## src/rtl/ext_mem_pkg.sv

```systemverilog
// Shared types and AXI constants for the external-memory AXI bridge.
// Optional error counter is enabled by defining EXT_MEM_ERR_CNT_EN.
package ext_mem_pkg;

  typedef enum logic [2:0] {
    ST_IDLE,
    ST_AR,
    ST_R,
    ST_AW_W,
    ST_B,
    ST_DONE
  } state_e;

  localparam logic [1:0] BURST_INCR = 2'b01;
  localparam logic [3:0] CACHE_DEF  = 4'b0011;
  localparam logic [1:0] RESP_OKAY  = 2'b00;

  function automatic logic [2:0] axi_size(input int dw);
    return 3'($clog2(dw / 8));
  endfunction

endpackage

```

## src/rtl/rr_arbiter.sv

```systemverilog
// Combinational round-robin pick: first requester at or after ptr.
// Used by ext_mem_axi_arb (EXT_MEM_ERR_CNT_EN has no effect here).
module rr_arbiter #(
  parameter int N  = 2,
  parameter int IW = (N > 1) ? $clog2(N) : 1
) (
  input  logic [N-1:0]  req,
  input  logic [IW-1:0] ptr,
  output logic [IW-1:0] gnt,
  output logic          any_req
);

  always_comb begin
    gnt     = '0;
    any_req = |req;
    // Walk offsets high to low so the nearest requester wins last.
    for (int off = N - 1; off >= 0; off--) begin
      automatic int j = int'(ptr) + off;
      if (j >= N) j = j - N;
      if (req[j]) gnt = IW'(j);
    end
  end

endmodule

```

## src/rtl/ext_mem_axi_arb.sv

```systemverilog
// N-master native bus to single-beat AXI4 bridge with round-robin grant.
// Define EXT_MEM_ERR_CNT_EN to enable the non-OKAY response counter.
module ext_mem_axi_arb
  import ext_mem_pkg::*;
#(
  parameter int N_MASTERS = 2,
  parameter int ADDR_W    = 30,
  parameter int DATA_W    = 32,
  parameter int AXI_ID_W  = 3
) (
  input  logic                        clk,
  input  logic                        rst,
  input  logic [N_MASTERS-1:0]        m_valid,
  input  logic [N_MASTERS*ADDR_W-1:0] m_addr,
  input  logic [N_MASTERS*DATA_W-1:0] m_wdata,
  input  logic [N_MASTERS*DATA_W/8-1:0] m_wstrb,
  output logic [N_MASTERS*DATA_W-1:0] m_rdata,
  output logic [N_MASTERS-1:0]        m_ready,
  output logic [AXI_ID_W-1:0]         axi_awid,
  output logic [ADDR_W-1:0]           axi_awaddr,
  output logic [7:0]                  axi_awlen,
  output logic [2:0]                  axi_awsize,
  output logic [1:0]                  axi_awburst,
  output logic                        axi_awlock,
  output logic [3:0]                  axi_awcache,
  output logic [2:0]                  axi_awprot,
  output logic [3:0]                  axi_awqos,
  output logic                        axi_awvalid,
  input  logic                        axi_awready,
  output logic [DATA_W-1:0]           axi_wdata,
  output logic [DATA_W/8-1:0]         axi_wstrb,
  output logic                        axi_wlast,
  output logic                        axi_wvalid,
  input  logic                        axi_wready,
  input  logic [AXI_ID_W-1:0]         axi_bid,
  input  logic [1:0]                  axi_bresp,
  input  logic                        axi_bvalid,
  output logic                        axi_bready,
  output logic [AXI_ID_W-1:0]         axi_arid,
  output logic [ADDR_W-1:0]           axi_araddr,
  output logic [7:0]                  axi_arlen,
  output logic [2:0]                  axi_arsize,
  output logic [1:0]                  axi_arburst,
  output logic                        axi_arlock,
  output logic [3:0]                  axi_arcache,
  output logic [2:0]                  axi_arprot,
  output logic [3:0]                  axi_arqos,
  output logic                        axi_arvalid,
  input  logic                        axi_arready,
  input  logic [AXI_ID_W-1:0]         axi_rid,
  input  logic [DATA_W-1:0]           axi_rdata,
  input  logic [1:0]                  axi_rresp,
  input  logic                        axi_rlast,
  input  logic                        axi_rvalid,
  output logic                        axi_rready,
  output logic [15:0]                 err_cnt,
  input  logic                        err_clr
);

  localparam int IW = (N_MASTERS > 1) ? $clog2(N_MASTERS) : 1;
  localparam int SW = DATA_W / 8;

  state_e              state, state_n;
  logic [IW-1:0]       idx, ptr, gnt;
  logic                any_req;
  logic [ADDR_W-3:0]   addr_q;
  logic [DATA_W-1:0]   wdata_q, rdata_q;
  logic [SW-1:0]       wstrb_q, wstrb_sel;
  logic                aw_done, w_done;

  rr_arbiter #(.N(N_MASTERS), .IW(IW)) u_arb (
    .req     (m_valid),
    .ptr     (ptr),
    .gnt     (gnt),
    .any_req (any_req)
  );

  assign wstrb_sel = m_wstrb[gnt*SW +: SW];

  always_ff @(posedge clk or posedge rst) begin
    if (rst) begin
      state   <= ST_IDLE;
      idx     <= '0;
      ptr     <= '0;
      addr_q  <= '0;
      wdata_q <= '0;
      wstrb_q <= '0;
      rdata_q <= '0;
      aw_done <= 1'b0;
      w_done  <= 1'b0;
    end else begin
      state <= state_n;
      unique case (state)
        ST_IDLE: if (any_req) begin
          idx     <= gnt;
          addr_q  <= m_addr[gnt*ADDR_W+2 +: ADDR_W-2];
          wdata_q <= m_wdata[gnt*DATA_W +: DATA_W];
          wstrb_q <= wstrb_sel;
          rdata_q <= '0;
          aw_done <= 1'b0;
          w_done  <= 1'b0;
        end
        ST_R: if (axi_rvalid) rdata_q <= axi_rdata;
        ST_AW_W: begin
          if (axi_awready) aw_done <= 1'b1;
          if (axi_wready)  w_done  <= 1'b1;
        end
        ST_DONE: ptr <= (idx == IW'(N_MASTERS - 1)) ? '0 : idx + 1'b1;
        default: ;
      endcase
    end
  end

  always_comb begin
    state_n     = state;
    axi_arvalid = 1'b0;
    axi_rready  = 1'b0;
    axi_awvalid = 1'b0;
    axi_wvalid  = 1'b0;
    axi_bready  = 1'b0;
    m_ready     = '0;
    m_rdata     = '0;
    unique case (state)
      ST_IDLE: if (any_req) state_n = (wstrb_sel == '0) ? ST_AR : ST_AW_W;
      ST_AR: begin
        axi_arvalid = 1'b1;
        if (axi_arready) state_n = ST_R;
      end
      ST_R: begin
        axi_rready = 1'b1;
        if (axi_rvalid) state_n = ST_DONE;
      end
      ST_AW_W: begin
        axi_awvalid = !aw_done;
        axi_wvalid  = !w_done;
        if ((aw_done || axi_awready) && (w_done || axi_wready))
          state_n = ST_B;
      end
      ST_B: begin
        axi_bready = 1'b1;
        if (axi_bvalid) state_n = ST_DONE;
      end
      ST_DONE: begin
        m_ready[idx]                 = 1'b1;
        m_rdata[idx*DATA_W +: DATA_W] = rdata_q;
        state_n                      = ST_IDLE;
      end
      default: state_n = ST_IDLE;
    endcase
  end

  assign axi_awid    = AXI_ID_W'(idx);
  assign axi_awaddr  = {addr_q, 2'b00};
  assign axi_awlen   = 8'd0;
  assign axi_awsize  = axi_size(DATA_W);
  assign axi_awburst = BURST_INCR;
  assign axi_awlock  = 1'b0;
  assign axi_awcache = CACHE_DEF;
  assign axi_awprot  = 3'b000;
  assign axi_awqos   = 4'd0;
  assign axi_wdata   = wdata_q;
  assign axi_wstrb   = wstrb_q;
  assign axi_wlast   = 1'b1;
  assign axi_arid    = AXI_ID_W'(idx);
  assign axi_araddr  = {addr_q, 2'b00};
  assign axi_arlen   = 8'd0;
  assign axi_arsize  = axi_size(DATA_W);
  assign axi_arburst = BURST_INCR;
  assign axi_arlock  = 1'b0;
  assign axi_arcache = CACHE_DEF;
  assign axi_arprot  = 3'b000;
  assign axi_arqos   = 4'd0;

`ifdef EXT_MEM_ERR_CNT_EN
  logic        err_hit;
  logic [15:0] err_q;

  assign err_hit =
    (state == ST_R && axi_rvalid && axi_rresp != RESP_OKAY) ||
    (state == ST_B && axi_bvalid && axi_bresp != RESP_OKAY);

  // Clear takes priority over a coincident error.
  always_ff @(posedge clk or posedge rst) begin
    if (rst)
      err_q <= '0;
    else if (err_clr)
      err_q <= '0;
    else if (err_hit && err_q != 16'hFFFF)
      err_q <= err_q + 16'd1;
  end

  assign err_cnt = err_q;

  logic unused_ok;
  assign unused_ok = ^{axi_bid, axi_rid, axi_rlast};
`else
  assign err_cnt = '0;

  logic unused_ok;
  assign unused_ok = ^{axi_bid, axi_rid, axi_rlast,
                       axi_rresp, axi_bresp, err_clr};
`endif

endmodule

```

## config.mk

```make
export PLATFORM = ihp-sg13g2
export DESIGN_NAME = ext_mem_axi_arb
export DESIGN_NICKNAME = d
export VERILOG_FILES = /design/src/rtl/ext_mem_pkg.sv /design/src/rtl/rr_arbiter.sv /design/src/rtl/ext_mem_axi_arb.sv
export SDC_FILE = /design/constraint.sdc
export NUM_CORES = 1
export LEC_CHECK = 0
export BUFFER_PORTS_ARGS = -buffer_cell sg13g2_buf_2
export CAP_MARGIN = 20
export CORE_MARGIN = 25
export CORE_UTILIZATION = 50
export CTS_BUF_LIST = sg13g2_buf_4
export DETAILED_ROUTE_END_ITERATION = 16
export HOLD_SLACK_MARGIN = 0.1
export PLACE_DENSITY = 0.87
export SYNTH_ARGS = -nofsm -noshare
export SYNTH_HDL_FRONTEND = slang
export SYNTH_SLANG_ARGS = --single-unit
export TNS_END_PERCENT = 1
```

## constraint.sdc

```tcl
create_clock -name clk -period 3.5 [get_ports clk]
set_input_delay 0.175 -clock clk [delete_from_list [all_inputs] [get_ports clk]]
set_output_delay 0.175 -clock clk [all_outputs]
set_load 0.01 [all_outputs]
```

==> impl_metrics.ini, run 1 <==
[power]
power_mw = 4.85
leakagePower_nw = 552
ir_drop_uv = 4660
powerDensity_mw_per_mm2 = 344

[global_route]
antenna_found_initial = 0
grt_max_degree = 17
overflow = 0
grt_pass1_wl_um = 44200
grt_pass1_vias = 5277
grt_usage_pct = 10.5

[floorplanning]
die_h_um = 198
die-area_mm2 = 0.0392
taps = 0
die_x_um = 198
io_pins = 425
start_util_pct = 51.7
core.rowCount = 38
fp.coreArea_mm2 = 0.0212

[place]
gp_congestion = 0.633
dp_hpwl_um = 26900
postPlaceCellArea_mm2 = 0.0133
port_buffers = 333

[worst_setup_path]
r2r_end = axi_wdata[29]
regToRegSetupSlack_ns = 1.78
r2r_start = ptr
start_kind = flip-flop
crit_start = state[0]
cp.arrival_ns = 1.78
cp_max_fo = 8
reg2reg_depth = 7
cp.required_ns = 3.32
end_kind = primary output
path_class = reg2out

[route]
firstDrtPassIters = 4
ant_nets = 0
avgViaCountPerCell = 5.19
drt_iter0_drc = 270
routed_wl_um = 32300
wl_per_cell_um = 33.3
drc_errors = 0
num_vias = 5036

[clocking]
cts.path.max_buffers = 2
clockRootBuffer = buf_4
cts_tree = done
clk_pin_slew_ns = 0.06
clock_latency_ns = 0.29
htreeDepth = 4
numCtsBuffers = 17
numClockSinks = 103

[sta]
slew_headroom_pct = 84.3
drv_fanout = 1
period_share_pct = 55.9
finalSetupViolCount = 0
hold_viol = 0
slew_violations = 0
final.setup.tns_ns = 0
worst_slew_pin_slew_ns = 0.395
skew_ns = 0.00499
fmax_mhz = 511
rsz0062_at_grt = false
period_needed_ns = 1.96

[synthesis]
synth_seq_cells = 103
ys_seq_area_share_pct = 46.1
yosysUniqueCellTypes = 31
synth.avg_cell_area_um2 = 18.7
ys_warn_count = 1
synth_cells = 585
syn_area_mm2 = 0.0109

[finish]
n_fill_cell = 994
design_area_mm2 = 0.0141
final_nets = 1148
antenna_cells = 0
syn_to_final_growth_pct = 28.9
drive_gt1_share_pct = 40.7

[hold_path]
min_path_type = in2reg
hold_depth = 3
min_from = m_addr[32]
min_to = addr_q[0]

[status]
status = finished, violations left
failed_checks = fanout limit

[flow_run]
cap_violations = 0
area by class of cell:
type	instances	area, um2	area share [%]
flip-flops and latches	103	5050	35.8
multi-input cells	333	4180	29.6
repair buffers	428	4020	28.5
tie cells	75	544	3.86
clock buffers	17	247	1.75
clock inverters	9	49.0	0.347
inverters	5	29.0	0.206
state kept, by name, summed over array words and instances (netlist names):
register / flops
aw_done: 1
w_done: 1
axi_wdata: 32
ptr: 1
state: 3
rdata_q: 32
axi_wstrb: 4
addr_q: 28
idx: 1
cells in the mapped netlist:
cell	n	share of area, %
a21o_1	1	0.12
a21oi_1	3	0.25
a21oi_2	1	0.13
a221oi_1	1	0.13
a22oi_1	4	0.40
and2_1	66	5.5
and3_1	1	0.12
buf_1	106	7.0
buf_16	7	2.9
buf_2	5	0.41
buf_4	2	0.27
buf_8	22	4.7
dfrbpq_1	103	46
inv_1	4	0.20
inv_2	1	0.066
mux2_1	93	15
mux2_2	36	6.6
nand2_1	67	4.4
nand2_2	1	0.099
nand2b_1	3	0.25
nand2b_2	1	0.13
nand3_1	1	0.083
nor2_1	7	0.46
nor2_2	3	0.30
nor2b_1	4	0.33
nor2b_2	1	0.12
nor4_1	2	0.20
nor4_2	1	0.20
o21ai_1	36	3.0
tiehi	1	0.066
tielo	1	0.066
where the power goes:
part	internal [mW]	total, mW	switching [mW]
Sequential	2.38	2.64	0.261
Clock	0.186	0.446	0.260
Combinational	0.941	1.76	0.820
Total	3.51	4.85	1.34
repair_timing:
action | in CTS | in global routing
setup buffers | 0 | 0
gates resized for setup | 0 | 0
hold buffers | 34 | 0
hold endpoints to repair | 34 | 0
kinds of logic after synthesis:
logic type | share of synthesized area [%]
DFF | 46.1
other | 0.133
AOI/OAI and AO/OA | 4.01
and+or+nand+nor | 12.2
buffers and inverters | 15.6
muxes | 22.0
critical path, cell delays in order, from the launching register on:
cell and delay, ns:
dfrbpq_1 0.28, nor2b_2 0.20, and3_1 0.23, buf_1 0.22, buf_1 0.16, buf_1 0.17
and2_1 0.13, buf_2 0.09
cells in the final DEF, fill, tap and decap left out, types with 2 or more instances in the layout:
cell type / netlist / routed
tiehi: 1 / 9
dfrbpq_1: 103 / 103
buf_4: 2 / 17
nor2_2: 3 / 3
a22oi_1: 4 / 4
buf_2: 5 / 333
nand2b_1: 3 / 3
a21oi_1: 3 / 3
buf_1: 106 / 61
nor2b_1: 4 / 4
nand2_1: 67 / 67
mux2_2: 36 / 36
nor2_1: 7 / 7
tielo: 1 / 66
nor4_1: 2 / 2
dlygate4sd3_1: 0 / 34
inv_1: 4 / 13
mux2_1: 93 / 93
o21ai_1: 36 / 36
and2_1: 66 / 66
stage by stage:
step                hold slack [ns]  setup slack, ns  cells  util [%]
global route                  0.123             1.31    970      66.7
global placement              0.279             1.77    910      62.7
detailed placement            0.287             1.71    910      62.7
finish                        0.163             1.54    970      66.7
floorplan                     0.270             1.35    658         -
CTS                           0.146             1.51    970      66.7
layer usage:
layer / GRT usage, % / wire length, um / up-vias
Metal1: - / - / 2608
Metal2: 27.6 / 18100 / 2359
Metal5: 0 / 0 / -
Metal4: 0 / 518 / 0
Metal3: 15.8 / 13700 / 69
how the worst max path moves through the flow:
stage / to / slack (ns) / cells after the start
after detailed placement: axi_wdata[28] / 1.71 / 9
after global routing: m_rdata[58] / 1.31 / 7
after floorplan: addr_q[0] / 1.35 / 1
after global placement: rdata_q[21] / 1.77 / 9
final: m_rdata[58] / 1.54 / 7
after CTS: m_rdata[57] / 1.51 / 7
(Power assumes the default switching activity.)
==> run 2: changes to the inputs <==
CORE_UTILIZATION = 42   (was 50)
PLACE_DENSITY = 0.77   (was 0.87)
clock period = 1.7 ns   (was 3.5 ns; I/O delays follow)
==> run 2 against run 1 <==
- the run still ends with fanout limit unresolved
- worst hold slack got worse by 0.019 ns
- routed wire length rose by 13%
- global-route usage fell by 0.15 points
- final area rose by 16%
- non-clock buffer count rose by 140
- clock power rose by 110%
- register-to-register slack got worse by 1.7 ns
- sequential share of layout area fell by 4.9 points
- worst setup slack got worse by 1.5 ns
- die area rose by 14%
- core utilization fell by 2.6 points
- power rose by 120%
- critical path type is now reg2reg
- largest cell class is now non-clock buffers
==> impl_metrics.ini, run 2 (synthesized netlist as in run 1, its figures left out) <==
[worst_setup_path]
end_kind = flip-flop
start_kind = flip-flop
cp_max_fo = 8
cp.arrival_ns = 1.84
path_class = reg2reg
cp.required_ns = 1.89
slowest_delay_ns = 0.38
crit_path_frequent_cell = buf_2
path_cells = nor4_2, buf_4, buf_2, buf_2, mux2_1, dlygate4sd3_1
critPathSlowestCell = dlygate4sd3_1

[sta]
slew_headroom_pct = 90.4
rsz0062_at_grt = true
period_needed_ns = 1.65
period_share_pct = 97.2
finalSetupViolCount = 0
fmax_mhz = 605
final.setup.tns_ns = 0
slew_violations = 0
drv_fanout = 1
skew_ns = 0.00767
hold_viol = 0
worst_slew_pin_slew_ns = 0.241

[floorplanning]
fp.coreArea_mm2 = 0.0255
core.rowCount = 42
taps = 0
die-area_mm2 = 0.0447
start_util_pct = 42.9
die_x_um = 211
io_pins = 425
die_h_um = 211

[power]
ir_drop_uv = 11900
leakagePower_nw = 737
powerDensity_mw_per_mm2 = 639
power_mw = 10.5

[clocking]
cts_tree = done
cts.path.max_buffers = 2
numClockSinks = 103
htreeDepth = 4
clk_pin_slew_ns = 0.05
clockRootBuffer = buf_4
numCtsBuffers = 17
clock_latency_ns = 0.31

[finish]
syn_to_final_growth_pct = 49.5
design_area_mm2 = 0.0164
drive_gt1_share_pct = 37.4
layout_common_cells = 349 x buf_2, 165 x dlygate4sd3_1, 102 x dfrbpq_1
antenna_cells = 0
layout_commonest_cell = buf_2
final_nets = 1288
n_fill_cell = 1167

[global_route]
overflow = 0
grt_pass1_wl_um = 50500
grt_pass1_vias = 5923
grt_usage_pct = 10.4
antenna_found_initial = 0
grt_max_degree = 17

[route]
avgViaCountPerCell = 5.19
drt_iter0_drc = 380
wl_per_cell_um = 32.7
ant_nets = 0
routed_wl_um = 36300
drc_errors = 0
routed-wl-metal4_um = 972
metal3_length_um = 14000
wl_metal2_um = 21300
num_vias = 5760
firstDrtPassIters = 4

[flow_run]
cap_violations = 0

[status]
failed_checks = fanout limit
status = finished, violations left

[place]
gp_congestion = 0.618
port_buffers = 333
dp_hpwl_um = 26900
postPlaceCellArea_mm2 = 0.0134

[hold_path]
min_path_type = in2reg
-- run 2: per-stage QoR --
| stage | hold slack, ns | utilization [%] | setup slack (ns) | cells |
|---|---|---|---|---|
| detailed placement | 0.257 | 52.3 | 0.311 | 918 |
| floorplan | 0.190 | - | 0.506 | 658 |
| CTS | 0.119 | 64.0 | 0.00995 | 1109 |
| global route | 0.139 | 64.1 | -0.0556 | 1110 |
| global placement | 0.257 | 52.3 | 0.322 | 918 |
| finish | 0.144 | 64.1 | 0.0468 | 1110 |
-- run 2: power by group --
group | total (mW) | switching [mW] | internal (mW)
Combinational | 4.08 | 1.79 | 2.29
Clock | 0.916 | 0.533 | 0.382
Sequential | 5.46 | 0.556 | 4.91
Total | 10.5 | 2.88 | 7.58
-- run 2: critical path, delay by kind of cell (launching register included) --
kind                   cells  cell delay [ns]
buffers and inverters      4             0.88
DFF                        1             0.27
muxes                      1             0.18
and+or+nand+nor            1             0.21
-- run 2: what timing repair did --
item | in CTS | in global routing
setup buffers | 0 | 1
resized for setup | 0 | 6
hold buffers | 165 | 0
endpoints found under the hold margin | 100 | 0
setup endpoints to repair | 0 | 39
-- run 2: path summary, 6_finish.rpt --
check                            start           end  slack (ns)  depth (start not counted)
min reg2reg                rdata_q[17]   rdata_q[17]        0.30                          2
min                         m_wstrb[3]      state[1]        0.14                          5
max reg2reg                   state[1]     addr_q[4]        0.05                          6
max                           state[1]     addr_q[4]        0.05                          6
max in group asynchronous          rst  axi_wdata[0]        0.72                          5
min in group asynchronous          rst   rdata_q[20]        0.47                          3
-- run 2: cell type report --
cell class              instances  area (um2)  share of cell area [%]
repair buffers                568        6270                    38.3
flip-flops and latches        103        5050                    30.8
multi-input cells             333        4180                    25.5
tie cells                      75         544                    3.33
clock buffers                  17         247                    1.51
clock inverters                 9        49.0                   0.299
inverters                       5        30.8                   0.188
-- run 2: layer usage --
layer	track usage [%]	vias up	share of wire (%)
Metal1	-	2880	-
Metal2	28.5	2759	59
Metal3	14.3	121	39
Metal4	0.235	0	2.7
Metal5	0	-	0
==> run 3: changes to the inputs <==
CELL_PAD_IN_SITES_DETAIL_PLACEMENT = 2   (was not set)
CELL_PAD_IN_SITES_GLOBAL_PLACEMENT = 2   (was not set)
CORE_UTILIZATION = 25   (was 42)
==> run 3 against run 2 <==
- the run still ends with fanout limit unresolved
- routed wire length up 18%
- combinational power up 4%
- cell count unchanged
- non-clock buffer count unchanged
- power up 2.4%
- clock skew up 0.0026 ns
- worst setup slack worse by 0.012 ns
- core utilization down 26 points
- sequential cell count unchanged
- largest cell class unchanged
- first-iteration DRC count down 30%
- die area up 50%
- count of clock-buffer cells in the layout unchanged
==> impl_metrics.ini, run 3 (synthesized netlist as in run 1, its figures left out) <==
[clocking]
clockRootBuffer = buf_4
numCtsBuffers = 17
numClockSinks = 103
cts.path.max_buffers = 2
clk_pin_slew_ns = 0.05
htreeDepth = 4
clock_latency_ns = 0.30
cts_tree = done

[floorplanning]
die_h_um = 259
die_x_um = 259
io_pins = 425
start_util_pct = 25.7
fp.coreArea_mm2 = 0.0426
taps = 0
die-area_mm2 = 0.0672
core.rowCount = 54

[worst_setup_path]
regToRegSetupSlack_ns = 0.04
start_kind = flip-flop
end_kind = flip-flop
r2r_end = axi_wdata[3]
cp.arrival_ns = 1.85
cp_max_fo = 7
r2r_start = ptr
path_class = reg2reg
reg2reg_depth = 7
cp.required_ns = 1.89

[place]
postPlaceCellArea_mm2 = 0.0134
port_buffers = 333
dp_hpwl_um = 31700
gp_congestion = 0.600

[finish]
layout_commonest_cell = buf_2
syn_to_final_growth_pct = 50.1
antenna_cells = 0
final_nets = 1288
final_util_pct = 38.6
layout_common_cells = 342 x buf_2, 164 x dlygate4sd3_1, 103 x dfrbpq_1
design_area_mm2 = 0.0164
n_fill_cell = 2861
drive_gt1_share_pct = 37.4

[global_route]
grt_max_degree = 17
overflow = 0
grt_usage_pct = 8.08
grt_pass1_vias = 6418
grt_pass1_wl_um = 59500
antenna_found_initial = 0

[power]
powerDensity_mw_per_mm2 = 652
leakagePower_nw = 1750
ir_drop_uv = 7750
power_mw = 10.7

[route]
routed-wl-metal4_um = 830
wl_per_cell_um = 38.6
metal3_length_um = 15900
routed_wl_um = 42800
avgViaCountPerCell = 5.18
ant_nets = 0
drt_iter0_drc = 267
drc_errors = 0
num_vias = 5750
firstDrtPassIters = 7
wl_metal2_um = 26100

[sta]
period_needed_ns = 1.66
worst_slew_pin_slew_ns = 0.265
finalSetupViolCount = 0
hold_viol = 0
final.setup.tns_ns = 0
skew_ns = 0.0103
drv_fanout = 1
fmax_mhz = 601
rsz0062_at_grt = true
period_share_pct = 97.9
slew_headroom_pct = 89.4
holdWs_ns = 0.116
slew_violations = 0

[status]
failed_checks = fanout limit
status = finished, violations left

[hold_path]
min_from = axi_arready
hold_depth = 4
min_to = state[1]
min_path_type = in2reg

[flow_run]
cap_violations = 0
[run 3: per-stage QoR]
step           worst slack [ns]  instances
2_1_floorplan             0.506        658
3_3_place_gp              0.352        919
3_5_place_dp              0.302        919
4_1_cts                 0.00893       1107
5_1_grt                 -0.0461       1110
6_report                 0.0351       1110
[run 3: repair_timing]
item                                   CTS  global route
resized for setup                        0             6
setup buffers                            0             1
endpoints found under the hold margin  100             1
setup endpoints to repair                0            79
hold buffers                           162             2
[run 3: worst max-delay path by stage]
| stage | slack (ns) | to | from |
|---|---|---|---|
| after CTS | 0.009 | axi_wdata[14] | ptr |
| after floorplan | 0.51 | addr_q[0] | rst |
| after detailed placement | 0.30 | rdata_q[12] | state[2] |
| after global placement | 0.35 | axi_wdata[5] | state[1] |
| after global routing | -0.05 | axi_wdata[4] | ptr |
| final | 0.04 | axi_wdata[3] | ptr |
[run 3: area by class of cell]
class / count / area, um2 / area share, %
repair buffers: 568 / 6340 / 38.6
multi-input cells: 333 / 4180 / 25.4
inverters: 5 / 30.8 / 0.188
clock buffers: 17 / 247 / 1.50
tie cells: 75 / 544 / 3.31
clock inverters: 9 / 49.0 / 0.298
flip-flops and latches: 103 / 5050 / 30.7
[run 3: routing by layer]
layer / global-route usage [%] / vias to the layer above / part of all wire, %
Metal1: - / 2890 / -
Metal2: 22.3 / 2784 / 61
Metal3: 11.0 / 76 / 37
Metal4: 0.247 / 0 / 1.9
Metal5: 0 / - / 0
[run 3: power by group]
group	switching, mW	total (mW)	internal [mW]
Clock	0.582	0.967	0.383
Combinational	1.91	4.25	2.35
Sequential	0.592	5.49	4.90
[run 3: critical path: stages, from the launching register on]
cell	delay, ns
dfrbpq_1	0.20
o21ai_1	0.19
buf_8	0.14
buf_2	0.14
buf_2	0.17
mux2_1	0.19
dlygate4sd3_1	0.40
mux2_2	0.13
